==> config.mk <==
export PLATFORM = ihp-sg13g2
export DESIGN_NAME = axis_multiflow_pkt_gen_flat
export DESIGN_NICKNAME = d
export VERILOG_FILES = /design/src/rtl/pktgen_pkg.sv /design/src/rtl/axis_multiflow_pkt_gen_if.sv /design/src/rtl/pktgen_beat_calc.sv /design/src/rtl/axis_multiflow_pkt_gen.sv /design/src/flat_wrapper.sv
export SDC_FILE = /design/constraint.sdc
export NUM_CORES = 1
export LEC_CHECK = 0
export BUFFER_PORTS_ARGS = -buffer_cell sg13g2_buf_1
export CORE_MARGIN = 18
export CORE_UTILIZATION = 40
export CTS_CLUSTER_SIZE = 6
export DETAILED_ROUTE_END_ITERATION = 7
export HOLD_SLACK_MARGIN = 0.03
export PLACE_DENSITY = 0.77
export SLEW_MARGIN = 20
export SYNTH_ARGS = -nofsm -noshare
export SYNTH_HDL_FRONTEND = slang
export SYNTH_HIERARCHICAL = 1
export SYNTH_SLANG_ARGS = --single-unit
export TNS_END_PERCENT = 100
==> constraint.sdc <==
create_clock -name aclk -period 2.4 [get_ports aclk]
set_input_delay 0.72 -clock aclk [delete_from_list [all_inputs] [get_ports aclk]]
set_output_delay 0.72 -clock aclk [all_outputs]
set_load 0.03 [all_outputs]
==> src/rtl/pktgen_pkg.sv <==
// Shared types and helpers for the multi-flow AXI4-Stream packet generator.
package pktgen_pkg;

  typedef enum logic [2:0] {
    ST_IDLE,
    ST_WAIT_ALIGN,
    ST_SEND,
    ST_GAP,
    ST_DONE
  } state_e;

  localparam int unsigned MIN_PKT = 64;

  function automatic int unsigned bytes_per_beat(input int unsigned data_w);
    return data_w / 8;
  endfunction

  // Byte k of a packet on a given flow
  function automatic logic [7:0] payload_byte(input int unsigned k, input logic [7:0] flow);
    return 8'(k + 32'(flow));
  endfunction

endpackage

==> src/rtl/axis_multiflow_pkt_gen_if.sv <==
// AXI4-Stream bus bundle between the packet generator and its sink.
interface axis_multiflow_pkt_gen_if #(
  parameter int unsigned DATA_W = 512
);
  logic                  tvalid;
  logic                  tready;
  logic                  tlast;
  logic                  tuser;
  logic [DATA_W-1:0]     tdata;
  logic [DATA_W/8-1:0]   tkeep;

  modport master (output tvalid, tlast, tuser, tdata, tkeep, input tready);
  modport slave  (input tvalid, tlast, tuser, tdata, tkeep, output tready);
endinterface

==> src/rtl/pktgen_beat_calc.sv <==
// Registers the last-beat index and last-beat byte enables for a latched packet size.
module pktgen_beat_calc
  import pktgen_pkg::*;
#(
  parameter int unsigned DATA_W = 512,
  parameter int unsigned SIZE_W = 14,
  parameter int unsigned BEAT_W = 14
) (
  input  logic                  clk,
  input  logic                  rst_n,
  input  logic                  load_i,
  input  logic [SIZE_W-1:0]     size_i,
  output logic [BEAT_W-1:0]     last_beat_o,
  output logic [DATA_W/8-1:0]   last_keep_o
);
  localparam int unsigned BPB    = bytes_per_beat(DATA_W);
  localparam int unsigned KEEP_W = DATA_W / 8;

  logic [31:0]        rem_c;
  logic [BEAT_W-1:0]  last_beat_d, last_beat_q;
  logic [KEEP_W-1:0]  last_keep_d, last_keep_q;

  always_comb begin
    rem_c       = 32'(size_i) % BPB;
    last_beat_d = BEAT_W'((32'(size_i) + BPB - 1) / BPB - 1);
    last_keep_d = (rem_c == 32'd0) ? '1 : (KEEP_W'(1) << rem_c) - KEEP_W'(1);
  end

  always_ff @(posedge clk or negedge rst_n) begin
    if (!rst_n) begin
      last_beat_q <= '0;
      last_keep_q <= '0;
    end else if (load_i) begin
      last_beat_q <= last_beat_d;
      last_keep_q <= last_keep_d;
    end
  end

  assign last_beat_o = last_beat_q;
  assign last_keep_o = last_keep_q;

endmodule

==> src/rtl/axis_multiflow_pkt_gen.sv <==
// Round-robin multi-flow AXI4-Stream packet generator with burst/continuous runs.
// Optional feature: define PKTGEN_SEQNUM_EN to put pkt_cnt and flow_id in the first beat.
module axis_multiflow_pkt_gen
  import pktgen_pkg::*;
#(
  parameter int unsigned DATA_W    = 512,
  parameter int unsigned NUM_FLOWS = 4,
  parameter int unsigned MAX_PKT   = 16000,
  parameter int unsigned IFG_CYC   = 0
) (
  input  logic                  aclk,
  input  logic                  aresetn,
  input  logic                  start,
  input  logic                  continuous,
  input  logic [15:0]           num_pkts,
  input  logic [13:0]           pkt_size,
  input  logic [NUM_FLOWS-1:0]  flow_en,
  input  logic                  link_aligned,
  axis_multiflow_pkt_gen_if.master m_axis,
  output logic                  busy,
  output logic                  done,
  output logic [31:0]           pkt_cnt
);
  localparam int unsigned BPB    = bytes_per_beat(DATA_W);
  localparam int unsigned KEEP_W = DATA_W / 8;
  localparam int unsigned FLOW_W = (NUM_FLOWS > 1) ? $clog2(NUM_FLOWS) : 1;
  localparam int unsigned SIZE_W = 14;
  localparam int unsigned BEAT_W = 14;
  localparam int unsigned GAP_W  = 8;

  state_e                state_q, state_d;
  logic [NUM_FLOWS-1:0]  flow_en_q, flow_en_d;
  logic [15:0]           num_pkts_q, num_pkts_d;
  logic                  cont_q, cont_d;
  logic [FLOW_W-1:0]     flow_q, flow_d;
  logic [BEAT_W-1:0]     beat_q, beat_d;
  logic [GAP_W-1:0]      gap_q, gap_d;
  logic [31:0]           pkt_cnt_q, pkt_cnt_d;
  logic                  busy_q, busy_d;
  logic                  done_q, done_d;
  logic                  tvalid_q, tvalid_d;
  logic                  tlast_q, tlast_d;
  logic [KEEP_W-1:0]     tkeep_q, tkeep_d;
  logic [DATA_W-1:0]     tdata_q, tdata_d;

  logic                  latch_c;
  logic                  load_c;
  logic                  term_c;
  logic [SIZE_W-1:0]     size_clamp_c;
  logic [BEAT_W-1:0]     last_beat;
  logic [KEEP_W-1:0]     last_keep;

  // Next enabled flow after cur, wrapping; with cur = NUM_FLOWS-1 this is the lowest enabled flow
  function automatic logic [FLOW_W-1:0] next_flow(input logic [NUM_FLOWS-1:0] en,
                                                  input logic [FLOW_W-1:0]    cur);
    logic [FLOW_W-1:0]    nf;
    logic [NUM_FLOWS-1:0] sh;
    logic                 found;
    int unsigned          idx;
    nf    = cur;
    found = 1'b0;
    for (int unsigned i = 1; i <= NUM_FLOWS; i++) begin
      idx = (32'(cur) + i) % NUM_FLOWS;
      sh  = en >> idx;
      if (!found && sh[0]) begin
        nf    = FLOW_W'(idx);
        found = 1'b1;
      end
    end
    return nf;
  endfunction

  function automatic logic [DATA_W-1:0] beat_data(input logic [FLOW_W-1:0] flow,
                                                  input logic [BEAT_W-1:0] beat);
    logic [DATA_W-1:0] d;
    d = '0;
    for (int unsigned j = 0; j < BPB; j++) begin
      d = {payload_byte(32'(beat) * BPB + j, 8'(flow)), d[DATA_W-1:8]};
    end
    return d;
  endfunction

  always_comb begin
    if (32'(pkt_size) < MIN_PKT)      size_clamp_c = SIZE_W'(MIN_PKT);
    else if (32'(pkt_size) > MAX_PKT) size_clamp_c = SIZE_W'(MAX_PKT);
    else                              size_clamp_c = pkt_size;
  end

  pktgen_beat_calc #(
    .DATA_W (DATA_W),
    .SIZE_W (SIZE_W),
    .BEAT_W (BEAT_W)
  ) u_beat_calc (
    .clk         (aclk),
    .rst_n       (aresetn),
    .load_i      (latch_c),
    .size_i      (size_clamp_c),
    .last_beat_o (last_beat),
    .last_keep_o (last_keep)
  );

  // Next-state and output-register logic
  always_comb begin
    state_d    = state_q;
    flow_en_d  = flow_en_q;
    num_pkts_d = num_pkts_q;
    cont_d     = cont_q;
    flow_d     = flow_q;
    beat_d     = beat_q;
    gap_d      = gap_q;
    pkt_cnt_d  = pkt_cnt_q;
    busy_d     = busy_q;
    done_d     = done_q;
    tvalid_d   = tvalid_q;
    tlast_d    = tlast_q;
    tkeep_d    = tkeep_q;
    tdata_d    = tdata_q;
    latch_c    = 1'b0;
    load_c     = 1'b0;
    term_c     = 1'b0;

    case (state_q)
      ST_IDLE, ST_DONE: begin
        if (start && (flow_en != '0)) begin
          pkt_cnt_d = '0;
          if (!continuous && (num_pkts == '0)) begin
            state_d = ST_DONE;
            done_d  = 1'b1;
            busy_d  = 1'b0;
          end else begin
            latch_c    = 1'b1;
            flow_en_d  = flow_en;
            num_pkts_d = num_pkts;
            cont_d     = continuous;
            flow_d     = next_flow(flow_en, FLOW_W'(NUM_FLOWS - 1));
            done_d     = 1'b0;
            busy_d     = 1'b1;
            state_d    = ST_WAIT_ALIGN;
          end
        end
      end

      ST_WAIT_ALIGN: begin
        if (link_aligned) begin
          state_d = ST_SEND;
          beat_d  = '0;
          load_c  = 1'b1;
        end
      end

      ST_SEND: begin
        if (tvalid_q && m_axis.tready) begin
          if (!tlast_q) begin
            beat_d = beat_q + BEAT_W'(1);
            load_c = 1'b1;
          end else begin
            pkt_cnt_d = (pkt_cnt_q == '1) ? pkt_cnt_q : pkt_cnt_q + 32'd1;
            flow_d    = next_flow(flow_en_q, flow_q);
            tvalid_d  = 1'b0;
            tlast_d   = 1'b0;
            term_c    = cont_q ? !continuous : (pkt_cnt_d == 32'(num_pkts_q));
            if (term_c) begin
              state_d = ST_DONE;
              done_d  = 1'b1;
              busy_d  = 1'b0;
            end else if (IFG_CYC > 0) begin
              state_d = ST_GAP;
              gap_d   = GAP_W'(IFG_CYC - 1);
            end else if (link_aligned) begin
              beat_d = '0;
              load_c = 1'b1;
            end else begin
              state_d = ST_WAIT_ALIGN;
            end
          end
        end
      end

      ST_GAP: begin
        if (gap_q == '0) begin
          if (link_aligned) begin
            state_d = ST_SEND;
            beat_d  = '0;
            load_c  = 1'b1;
          end else begin
            state_d = ST_WAIT_ALIGN;
          end
        end else begin
          gap_d = gap_q - GAP_W'(1);
        end
      end

      default: state_d = ST_IDLE;
    endcase

    if (load_c) begin
      tvalid_d = 1'b1;
      tlast_d  = (beat_d == last_beat);
      tkeep_d  = tlast_d ? last_keep : '1;
      tdata_d  = beat_data(flow_d, beat_d);
`ifdef PKTGEN_SEQNUM_EN
      if (beat_d == '0) begin
        tdata_d[31:0]  = pkt_cnt_d;
        tdata_d[39:32] = 8'(flow_d);
      end
`endif
    end
  end

  always_ff @(posedge aclk or negedge aresetn) begin
    if (!aresetn) begin
      state_q    <= ST_IDLE;
      flow_en_q  <= '0;
      num_pkts_q <= '0;
      cont_q     <= 1'b0;
      flow_q     <= '0;
      beat_q     <= '0;
      gap_q      <= '0;
      pkt_cnt_q  <= '0;
      busy_q     <= 1'b0;
      done_q     <= 1'b0;
      tvalid_q   <= 1'b0;
      tlast_q    <= 1'b0;
      tkeep_q    <= '0;
      tdata_q    <= '0;
    end else begin
      state_q    <= state_d;
      flow_en_q  <= flow_en_d;
      num_pkts_q <= num_pkts_d;
      cont_q     <= cont_d;
      flow_q     <= flow_d;
      beat_q     <= beat_d;
      gap_q      <= gap_d;
      pkt_cnt_q  <= pkt_cnt_d;
      busy_q     <= busy_d;
      done_q     <= done_d;
      tvalid_q   <= tvalid_d;
      tlast_q    <= tlast_d;
      tkeep_q    <= tkeep_d;
      tdata_q    <= tdata_d;
    end
  end

  assign m_axis.tvalid = tvalid_q;
  assign m_axis.tlast  = tlast_q;
  assign m_axis.tuser  = 1'b0;
  assign m_axis.tdata  = tdata_q;
  assign m_axis.tkeep  = tkeep_q;
  assign busy          = busy_q;
  assign done          = done_q;
  assign pkt_cnt       = pkt_cnt_q;

endmodule

==> src/flat_wrapper.sv <==
// flat-port wrapper written by rule: the top's interface ports become plain ports
module axis_multiflow_pkt_gen_flat import pktgen_pkg::*;
#(
  parameter int unsigned DATA_W    = 512,
  parameter int unsigned NUM_FLOWS = 4,
  parameter int unsigned MAX_PKT   = 16000,
  parameter int unsigned IFG_CYC   = 0
)
  (aclk, aresetn, start, continuous, num_pkts, pkt_size, flow_en, link_aligned, busy, done, pkt_cnt, m_axis_tvalid, m_axis_tlast, m_axis_tuser, m_axis_tdata, m_axis_tkeep, m_axis_tready);
  axis_multiflow_pkt_gen_if #(.DATA_W(DATA_W)) m_axis_i ();
  input  logic aclk;
  input  logic aresetn;
  input  logic start;
  input  logic continuous;
  input  logic [15:0] num_pkts;
  input  logic [13:0] pkt_size;
  input  logic [NUM_FLOWS-1:0] flow_en;
  input  logic link_aligned;
  output logic busy;
  output logic done;
  output logic [31:0] pkt_cnt;
  output wire logic [$bits(m_axis_i.tvalid)-1:0] m_axis_tvalid;
  output wire logic [$bits(m_axis_i.tlast)-1:0] m_axis_tlast;
  output wire logic [$bits(m_axis_i.tuser)-1:0] m_axis_tuser;
  output wire logic [$bits(m_axis_i.tdata)-1:0] m_axis_tdata;
  output wire logic [$bits(m_axis_i.tkeep)-1:0] m_axis_tkeep;
  input wire logic [$bits(m_axis_i.tready)-1:0] m_axis_tready;
  assign m_axis_tvalid = m_axis_i.tvalid;
  assign m_axis_tlast = m_axis_i.tlast;
  assign m_axis_tuser = m_axis_i.tuser;
  assign m_axis_tdata = m_axis_i.tdata;
  assign m_axis_tkeep = m_axis_i.tkeep;
  assign m_axis_i.tready = m_axis_tready;
  axis_multiflow_pkt_gen #(.DATA_W(DATA_W), .NUM_FLOWS(NUM_FLOWS), .MAX_PKT(MAX_PKT), .IFG_CYC(IFG_CYC)) u_core (.aclk(aclk), .aresetn(aresetn), .start(start), .continuous(continuous), .num_pkts(num_pkts), .pkt_size(pkt_size), .flow_en(flow_en), .link_aligned(link_aligned), .m_axis(m_axis_i), .busy(busy), .done(done), .pkt_cnt(pkt_cnt));
endmodule
==> results_dict.tcl, run 1 <==
set metrics [dict create \
    yosysUniqueCellTypes 34 \
    clockRootBuffer "buf_8" \
    period_needed_ns 2.83 \
    grt_use_total 0.111 \
    metal4WireLength_um 5560 \
    worst-setup-path-type "register to register" \
    metal4_usage 0.00788 \
    arrival_ns 3.00 \
    yosysMostFrequentCell "buf_1" \
    worstPathCellList "nand4_1, buf_2, buf_8, nor4_2, and3_2, nand4_1, buf_2, buf_2, a22oi_1, buf_2, nand4_1, o21ai_1, a221oi_1, or4_1, nor4_2, buf_8, buf_16, buf_16, buf_16, a22oi_1" \
    skew_ns 0.00958 \
    firstDrtPassIters 5 \
    grt_setup_unrepaired "yes" \
    synth_warnings 5 \
    gp_congestion 0.644 \
    syn_area_mm2 0.0281 \
    p_sw_mw 7.03 \
    tns_ns -25.32 \
    r2r_start "u_core/pkt_cnt[2]" \
    die_h_um 301 \
    min_path_type "register to register" \
    fin_crit_sh 1.18 \
    pwr-share-seq 0.383 \
    synth_top_area_cell "dfrbpq_1" \
    metal3_usage 0.175 \
    min_to "u_core/gap_q[7]" \
    drv_fanout 0 \
    synth_area_leaders "dfrbpq_1 (42%), buf_1 (15%), a21oi_1 (4.4%), o21ai_1 (4.3%), inv_1 (4.0%)" \
    max_stage_delay_ns 0.22 \
    design_area_mm2 0.0349 \
    max_freq_mhz 353 \
    worstRegToRegCells 20 \
    relSlewSlack 0.856 \
    grt_antenna_before_repair 0 \
    clockPowerShare 0.218 \
    p_total_mw 18.4 \
    violations "setup timing" \
    viasPerCell 5.94 \
    power_frac_comb 0.399 \
    die_w_um 301 \
    dr_wl_metal3_um 36100 \
    critPathMaxFanout 7 \
    num_antenna_cells 0 \
    crit_path_top_delay_cell "nor4_2" \
    io_buffer_count 568 \
    holdCritStartpoint "u_core/gap_q[7]" \
    grt_pass1_wl_um 118000 \
    hold_viol_final 0 \
    finalMaxSlewViolations 0 \
    num_rows 69 \
    htreeDepth 3 \
    pwr_density_cell_mw_per_mm2 528 \
    overflow 0 \
    vias 15800 \
    crit_top_cell "buf_2" \
    drive_gt1_frac 0.0746 \
    worst_slew_pin_slew_ns 0.361 \
    nWellTaps 0 \
    syn_avg_cell_area_um2 13.4 \
    wl_um 81800 \
    irDropWorstVdd_mv 9.63 \
    pre_cts_slack_ns -0.640 \
    metal2Wirelength_um 40000 \
    hold_buffers 0 \
    insertion_delay_ns 0.31 \
    reg2reg_slack_ns -0.43 \
    cp-start-kind "register" \
    crit_required_ns 2.57 \
    synth-main-ff-cell "dfrbpq_1" \
    finalSetupViolCount 65 \
    syn-instance-count 2088 \
    initial_utilization 0.407 \
    grt_start_max_net_pins 9 \
    nets 2703 \
    grtUsagemetal2 0.274 \
    synthToLayoutAreaGrowth_pct 24.3 \
    final-seq-area_mm2 0.0118 \
    path_clk_slew_ns 0.02 \
    busiest_layer "Metal2" \
    maxCapViolations 0 \
    first_iter_violations 1252 \
    synth_common_cells "buf_1 (593), dfrbpq_1 (240), inv_1 (205)" \
    wl_per_cell_um 30.6 \
    die-area_mm2 0.0905 \
    grt_pass1_vias 15300 \
    r2r-end "u_core/m_axis.tkeep[18]" \
    intPower_mw 11.4 \
    cts_tree "built" \
    synth_seq_cells 240 \
    multi_input_area_mm2 0.0104 \
    hold_ws_ns 0.269 \
    hold_path_depth 2 \
    leakage_nw 2350 \
    status "complete, but fails checks" \
    seq_area_frac_synth 0.419 \
    clock-sinks 240 \
    dp_hpwl_um 67500 \
    switching_share 0.381 \
    post_dp_cell_area_mm2 0.0320 \
    drc 0 \
    numCtsBuffers 49 \
    crit_path_end_kind "register" \
    fin_ws_ns -0.430 \
    io_pins 653 \
    ant_nets 0 \
    synth.top_cell.area_share 0.419 \
    core_mm2 0.0690 \
    fillers 3984 \
    cts_buffer_depth 3 \
]
sequential cells by signal (all words and copies together) (netlist names), 3 cells and up:
signal,count
u_core/u_beat_calc/last_beat_o,9
u_core/state_q,3
u_core/m_axis.tkeep,64
u_core/beat_q,14
u_core/gap_q,8
u_core/pkt_cnt,32
u_core/u_beat_calc/last_keep_o,64
u_core/m_axis.tdata,19
u_core/flow_en_q,4
u_core/num_pkts_q,16
placed cells by master (no fill, tap or decap), types with 5 or more instances in the layout:
cell type	n
buf_1	972
dfrbpq_1	226
inv_1	205
a21oi_1	132
o21ai_1	132
a22oi_1	98
nor2_1	95
nand2_1	93
tielo	84
buf_2	57
buf_16	53
nand3_1	51
mux2_1	40
nor3_1	36
buf_8	34
xnor2_1	34
a21o_1	33
nor2b_1	29
nand2b_1	29
and2_1	28
nand4_1	26
nor4_1	23
xor2_1	19
or2_1	19
or3_1	16
dfrbpq_2	14
buf_4	13
nor4_2	13
and3_1	11
and4_1	10
a221oi_1	10
or4_1	9
nand3b_1	8
nor2_2	5
power groups by stage:
stage	clock, mW	combinational, mW	sequential [mW]
6_report	4.01	7.35	7.06
5_1_grt	4.19	7.87	7.17
4_1_cts	4.03	7.26	7.08
3_5_place_dp	0	7.19	7.11
3_3_place_gp	0	7.08	7.08
2_1_floorplan	0	5.18	7.11
critical path, delay by kind of cell (launching register included):
family | cells | cell delay (ns)
AND/OR/NAND/NOR | 7 | 1.17
buffers and inverters | 9 | 0.91
AO/OA/AOI/OAI | 4 | 0.43
flip-flops | 1 | 0.19
timing repair:
action / in CTS / in global routing
setup buffers: 23 / 15
resized for setup: 37 / 30
setup endpoints to repair: 77 / 105
pin swaps: 69 / 33
layer usage:
layer   share of wire  up-vias
Metal1              -     7669
Metal2           0.49     7297
Metal3           0.44      853
Metal4          0.068       26
Metal5         0.0023        -
layout make-up:
class	instances	area share
Sequential cell	240	0.338
Multi-Input combinational cell	1010	0.298
Inverter	205	0.0320
Clock buffer	56	0.0596
Tie cell	84	0.0175
Timing Repair Buffer	1073	0.255
worst max path at each step:
stage                                  from                      end  cells past startpoint
after CTS                 u_core/pkt_cnt[4]  u_core/m_axis.tkeep[49]                     19
after floorplan           u_core/pkt_cnt[1]  u_core/m_axis.tkeep[50]                     16
final                     u_core/pkt_cnt[2]  u_core/m_axis.tkeep[18]                     20
after detailed placement  u_core/pkt_cnt[3]  u_core/m_axis.tkeep[33]                     19
after global routing      u_core/pkt_cnt[0]   u_core/m_axis.tkeep[1]                     20
after global placement        m_axis_tready  u_core/m_axis.tkeep[42]                     15
kinds of logic (layout without fill, tap and decap cells):
group | count (synthesis) | in the layout | share of synthesized area
buffers and inverters | 837 | 1334 | 0.213
other | 1 | 84 | 0.000259
AO/OA/AOI/OAI | 408 | 408 | 0.144
XOR/XNOR | 53 | 53 | 0.0274
AND/OR/NAND/NOR | 508 | 508 | 0.168
multiplexers | 41 | 41 | 0.0272
flip-flops | 240 | 240 | 0.419
metrics by stage:
| stage | instances | utilization |
|---|---|---|
| final | 2668 | 0.506 |
| after global routing | 2668 | 0.506 |
| after CTS | 2658 | 0.501 |
| after detailed placement | 2580 | 0.464 |
| after global placement | 2578 | 0.464 |
| after floorplan | 2171 | - |
No activity file was read; power rests on OpenSTA's default activity.
==> run 2, diff against run 1 <==
--- a/config.mk
+++ b/config.mk
@@ -6,12 +6,11 @@
 export NUM_CORES = 1
 export LEC_CHECK = 0
 export BUFFER_PORTS_ARGS = -buffer_cell sg13g2_buf_1
-export CORE_MARGIN = 18
-export CORE_UTILIZATION = 40
-export CTS_CLUSTER_SIZE = 6
+export CORE_MARGIN = 20
+export CORE_UTILIZATION = 47
 export DETAILED_ROUTE_END_ITERATION = 7
 export HOLD_SLACK_MARGIN = 0.03
-export PLACE_DENSITY = 0.77
+export PLACE_DENSITY = 0.87
 export SLEW_MARGIN = 20
 export SYNTH_ARGS = -nofsm -noshare
 export SYNTH_HDL_FRONTEND = slang
==> run 2 against run 1 <==
Net effect:
- the run still ends with setup timing unresolved
- critical endpoint is now u_core/m_axis.tkeep[0]
- highest routed layer unchanged
- largest cell class unchanged
- largest power group unchanged
- critical path type unchanged
- final area down 0.88%
- worst setup slack got worse by 0.033 ns
- utilization increased by 9.0 points
==> results_dict.tcl, run 2 (same netlist as run 1, synthesis figures left out) <==
set metrics [dict create \
    critPathTopFamily "simple AND/OR/NAND/NOR gates" \
    firstDrtPassIters 5 \
    numCtsBuffers 39 \
    intPower_mw 10.9 \
    num_rows 63 \
    die_w_um 284 \
    irDropWorstVdd_mv 10.9 \
    period_needed_ns 2.86 \
    vias 16400 \
    crit_path_start "u_core/pkt_cnt[8]" \
    pre_cts_slack_ns -0.333 \
    drv_fanout 0 \
    htreeDepth 3 \
    hold_viol_final 0 \
    crit_path_end_kind "register" \
    num_antenna_cells 0 \
    leakage_nw 1720 \
    min_path_type "register to register" \
    final-seq-area_mm2 0.0118 \
    crit_required_ns 2.55 \
    min_to "u_core/gap_q[7]" \
    power_frac_comb 0.415 \
    finalMaxSlewViolations 0 \
    max_freq_mhz 349 \
    finalSetupViolCount 85 \
    p_sw_mw 6.96 \
    multi_input_area_mm2 0.0104 \
    r2r-end "u_core/m_axis.tkeep[0]" \
    io_buffer_count 568 \
    hold_buffers 0 \
    grt_start_max_net_pins 9 \
    worst-setup-path-type "register to register" \
    fin_ws_ns -0.463 \
    cts_buffer_depth 3 \
    cp_num_buf_inv 9 \
    r2r_start "u_core/pkt_cnt[8]" \
    arrival_ns 3.01 \
    nets 2750 \
    status "complete, but fails checks" \
    worst_slew_pin_slew_ns 0.351 \
    critPathMaxFanout 8 \
    skew_ns 0.0156 \
    clockRootBuffer "buf_8" \
    crit_path_top_delay_cell "and3_2" \
    grt_pass1_wl_um 121000 \
    fin_crit_sh 1.19 \
    reg2reg_slack_ns -0.46 \
    ant_nets 0 \
    nWellTaps 0 \
    cts_tree "built" \
    clockPowerShare 0.190 \
    final_cell_mix "buf_1 (1003), dfrbpq_1 (224), inv_1 (205), a21oi_1 (132), o21ai_1 (132)" \
    pwr_density_cell_mw_per_mm2 516 \
    p_total_mw 17.8 \
    fillers 2920 \
    grt_pass1_vias 15300 \
    holdCritStartpoint "u_core/gap_q[7]" \
    wl_per_cell_um 31.0 \
    core_mm2 0.0581 \
    gp_congestion 0.700 \
    worstRegToRegCells 20 \
    wl_um 83900 \
    worstPathCellList "nand4_1, buf_2, buf_1, nor4_2, and3_2, buf_2, buf_2, a221oi_1, buf_1, nor4_2, nand4_1, buf_4, o21ai_1, a221oi_1, or4_1, nor4_2, buf_8, buf_8, buf_16, a22oi_1" \
    initial_utilization 0.483 \
    first_iter_violations 1563 \
    max_stage_delay_ns 0.20 \
    clock-sinks 240 \
    die_h_um 284 \
    hold_path_depth 2 \
    grt_setup_unrepaired "yes" \
    violations "setup timing" \
    viasPerCell 6.07 \
    cp-start-kind "register" \
    relSlewSlack 0.860 \
    grt_antenna_before_repair 0 \
    final_common_cell "buf_1" \
    drc 0 \
    pwr-share-seq 0.396 \
    switching_share 0.391 \
    dp_hpwl_um 68600 \
    overflow 0 \
    path_clk_slew_ns 0.03 \
    insertion_delay_ns 0.30 \
    drive_gt1_frac 0.0782 \
    grt_use_total 0.129 \
    io_pins 653 \
    die-area_mm2 0.0808 \
    synthToLayoutAreaGrowth_pct 23.2 \
    maxCapViolations 0 \
]
## run 2: cell types whose count changed in the layout (fill, tap and decap cells not counted), moves of 2 or more
| cell | delta |
|---|---|
| buf_1 | +31 |
| buf_16 | -19 |
| buf_2 | +21 |
| buf_4 | +8 |
| dfrbpq_1 | -2 |
| dfrbpq_2 | +2 |
## run 2: layout make-up
cell class                 count  share of cell area
tie                           84              0.0176
timing repair buffer        1130               0.260
multi-input combinational   1010               0.301
sequential                   240               0.341
clock buffer                  41              0.0481
inverter                     205              0.0323
## run 2: per-layer routing
layer   vias up  wire (um)  global-route usage
Metal5        -        122                   0
Metal4       23       7660              0.0131
Metal3     1168      36900               0.200
Metal2     7486      39300               0.315
Metal1     7764          -                   -
## run 2: worst reg2reg max path, delay by kind of cell, from the launching register on
family / cells / stage delay (ns)
AND/OR/NAND/NOR: 7 / 1.13
buffers and inverters: 9 / 0.94
AO/OA/AOI/OAI: 4 / 0.45
flip-flops: 1 / 0.19
## run 2: metrics by stage
stage	TNS, ns	hold slack [ns]	instance area [um^2]	std cells	util
floorplan	-3.76	0.245	28800	2171	-
global placement	-21.62	0.255	32100	2619	0.553
detailed placement	-27.59	0.267	32100	2619	0.553
CTS	-11.55	0.274	34300	2700	0.591
global route	-40.45	0.282	34600	2710	0.595
finish	-27.31	0.273	34600	2710	0.595
## run 2: power groups by stage
stage | sequential (mW) | clock, mW | combinational, mW
after floorplan | 7.11 | 0 | 5.18
after global placement | 7.07 | 0 | 7.01
after detailed placement | 7.10 | 0 | 7.17
after CTS | 7.07 | 3.38 | 7.25
after global routing | 7.16 | 3.51 | 7.90
final | 7.06 | 3.38 | 7.39
## run 2: how the worst max path moves through the flow
stage	end	slack [ns]	depth (start not counted)
3_3_place_gp	u_core/m_axis.tkeep[48]	-0.26	15
4_1_cts	u_core/m_axis.tkeep[1]	-0.22	21
5_1_grt	u_core/m_axis.tkeep[1]	-0.59	20
6_report	u_core/m_axis.tkeep[0]	-0.46	20
3_5_place_dp	u_core/m_axis.tkeep[1]	-0.33	15
2_1_floorplan	u_core/m_axis.tkeep[50]	-0.07	16
## run 2: repair_timing
| item | in CTS | in global routing |
|---|---|---|
| pin swaps | 20 | 26 |
| setup endpoints to repair | 102 | 100 |
| setup buffers | 42 | 18 |
| gates resized for setup | 63 | 31 |
==> run 3, diff against run 2 <==
--- a/config.mk
+++ b/config.mk
@@ -10,7 +10,7 @@
 export CORE_UTILIZATION = 47
 export DETAILED_ROUTE_END_ITERATION = 7
 export HOLD_SLACK_MARGIN = 0.03
-export PLACE_DENSITY = 0.87
+export PLACE_DENSITY = 0.79
 export SLEW_MARGIN = 20
 export SYNTH_ARGS = -nofsm -noshare
 export SYNTH_HDL_FRONTEND = slang
==> run 3 against run 2 <==
Net effect:
- the run still ends with setup timing unresolved
- register-to-register slack better by 0.20 ns
- first-iteration DRC count down 16%
- combinational power about the same
- die area unchanged
- clock-buffer cell count unchanged
- sequential power about the same
- largest cell class unchanged
==> results_dict.tcl, run 3 (same netlist as run 1, synthesis figures left out) <==
set metrics [dict create \
    status "complete, but fails checks" \
    violations "setup timing" \
    num_antenna_cells 0 \
    maxCapViolations 0 \
    finalSetupViolCount 65 \
    arrival_ns 2.83 \
    htreeDepth 3 \
    utilization 0.596 \
    io_pins 653 \
    cp-start-kind "register" \
    firstDrtPassIters 5 \
    irDropWorstVdd_mv 9.64 \
    grt_start_max_net_pins 9 \
    relSlewSlack 0.840 \
    period_needed_ns 2.66 \
    design_area_mm2 0.0346 \
    grt_antenna_before_repair 0 \
    dp_hpwl_um 67500 \
    ant_nets 0 \
    worstPathCellList "nand3_1, buf_1, nor3_2, buf_2, and4_1, o21ai_1, a22oi_1, nand4_1, o21ai_1, a221oi_1, or4_1, nor4_2, buf_8, buf_8, buf_2, a22oi_1" \
    final_cell_mix "buf_1 (996), dfrbpq_1 (225), inv_1 (205), a21oi_1 (133), o21ai_1 (132)" \
    die_h_um 284 \
    crit_path_top_delay_cell "nand4_1" \
    drv_fanout 0 \
    worst-setup-path-type "register to register" \
    num_rows 63 \
    initial_utilization 0.483 \
    final_common_cell "buf_1" \
    critPathTopFamily "simple AND/OR/NAND/NOR gates" \
    viasPerCell 5.93 \
    grt_pass1_wl_um 118000 \
    die-area_mm2 0.0808 \
    cp_num_buf_inv 5 \
    synthToLayoutAreaGrowth_pct 23.3 \
    first_iter_violations 1311 \
    path_clk_slew_ns 0.03 \
    critPathMaxFanout 8 \
    wl_um 82700 \
    die_w_um 284 \
    cts_buffer_depth 3 \
    finalMaxSlewViolations 0 \
    overflow 0 \
    clock-sinks 240 \
    post_dp_cell_area_mm2 0.0320 \
    pwr_density_cell_mw_per_mm2 514 \
    io_buffer_count 568 \
    grt_setup_unrepaired "yes" \
    fillers 3050 \
    grt_use_total 0.126 \
    crit_required_ns 2.57 \
    hold_viol_final 0 \
    insertion_delay_ns 0.29 \
    gp_congestion 0.709 \
    tns_ns -14.11 \
    skew_ns 0.0103 \
    fin_crit_sh 1.11 \
    min_path_type "register to register" \
    max_stage_delay_ns 0.22 \
    nWellTaps 0 \
    nets 2729 \
    core_mm2 0.0581 \
    clockRootBuffer "buf_8" \
    numCtsBuffers 39 \
    leakage_nw 1690 \
    hold_buffers 0 \
    drive_gt1_frac 0.0770 \
    drc 0 \
    crit_path_end_kind "register" \
    max_freq_mhz 376 \
    vias 15900 \
    p_total_mw 17.8 \
    grt_pass1_vias 15300 \
    fin_ws_ns -0.260 \
    cts_tree "built" \
    wl_per_cell_um 30.7 \
    worst_slew_pin_slew_ns 0.400 \
]
==> run 3: stage by stage <==
step           setup WS [ns]  hold slack [ns]  std cells
4_1_cts               -0.155            0.265       2667
3_3_place_gp          -0.216            0.256       2595
6_report              -0.260            0.268       2689
2_1_floorplan        -0.0708            0.245       2171
3_5_place_dp          -0.372            0.257       2595
5_1_grt               -0.345            0.285       2689
==> run 3: per-layer routing <==
layer   wire, um  vias up  global-route usage  share of wire
Metal5       177        -            0.000340         0.0021
Metal4      5630       16             0.00911          0.068
Metal3     36700      810               0.200           0.44
Metal2     40100     7391               0.306           0.49
Metal1         -     7717                   -              -
==> run 3: cell type report <==
| type | count | area (um^2) | share of cell area |
|---|---|---|---|
| clock buffers | 41 | 1660 | 0.0481 |
| inverters | 205 | 1120 | 0.0323 |
| multi-input cells | 1010 | 10500 | 0.302 |
| flip-flops and latches | 240 | 11800 | 0.341 |
| tie cells | 84 | 610 | 0.0176 |
| repair buffers | 1109 | 8950 | 0.259 |
==> run 3: path summary, 6_finish.rpt <==
kind / start / cells after the start / slack (ns) / to
max: u_core/pkt_cnt[12] / 16 / -0.26 / u_core/m_axis.tkeep[7]
min: u_core/gap_q[7] / 2 / 0.27 / u_core/gap_q[7]
max reg2reg: u_core/pkt_cnt[12] / 16 / -0.26 / u_core/m_axis.tkeep[7]
min reg2reg: u_core/gap_q[7] / 2 / 0.27 / u_core/gap_q[7]
max in group asynchronous: aresetn / 4 / 0.94 / u_core/u_beat_calc/last_keep_o[1]
min in group asynchronous: aresetn / 1 / 0.83 / u_core/m_axis.tkeep[9]
==> run 3: power by group <==
group / switching (mW) / internal, mW / total (mW)
logic: 5.27 / 2.11 / 7.38
registers: 0.539 / 6.50 / 7.04
clock network: 1.17 / 2.21 / 3.38
total: 6.97 / 10.8 / 17.8
==> run 3: what timing repair did <==
item                                    CTS  global route
setup buffers                            31            28
cloned                                    0             0
resized for setup                        38            33
pin swaps                                55            43
endpoints found under the setup margin   81            90
==> run 3: worst reg2reg max path, stage by stage, from the launching register on <==
cell      delay [ns]
dfrbpq_2        0.19
nand3_1         0.20
buf_1           0.14
nor3_2          0.12
buf_2           0.12
and4_1          0.19
o21ai_1         0.12
a22oi_1         0.12
nand4_1         0.22
o21ai_1         0.20
a221oi_1        0.14
or4_1           0.19
nor4_2          0.19
buf_8           0.15
buf_8           0.10
buf_2           0.09
a22oi_1         0.05
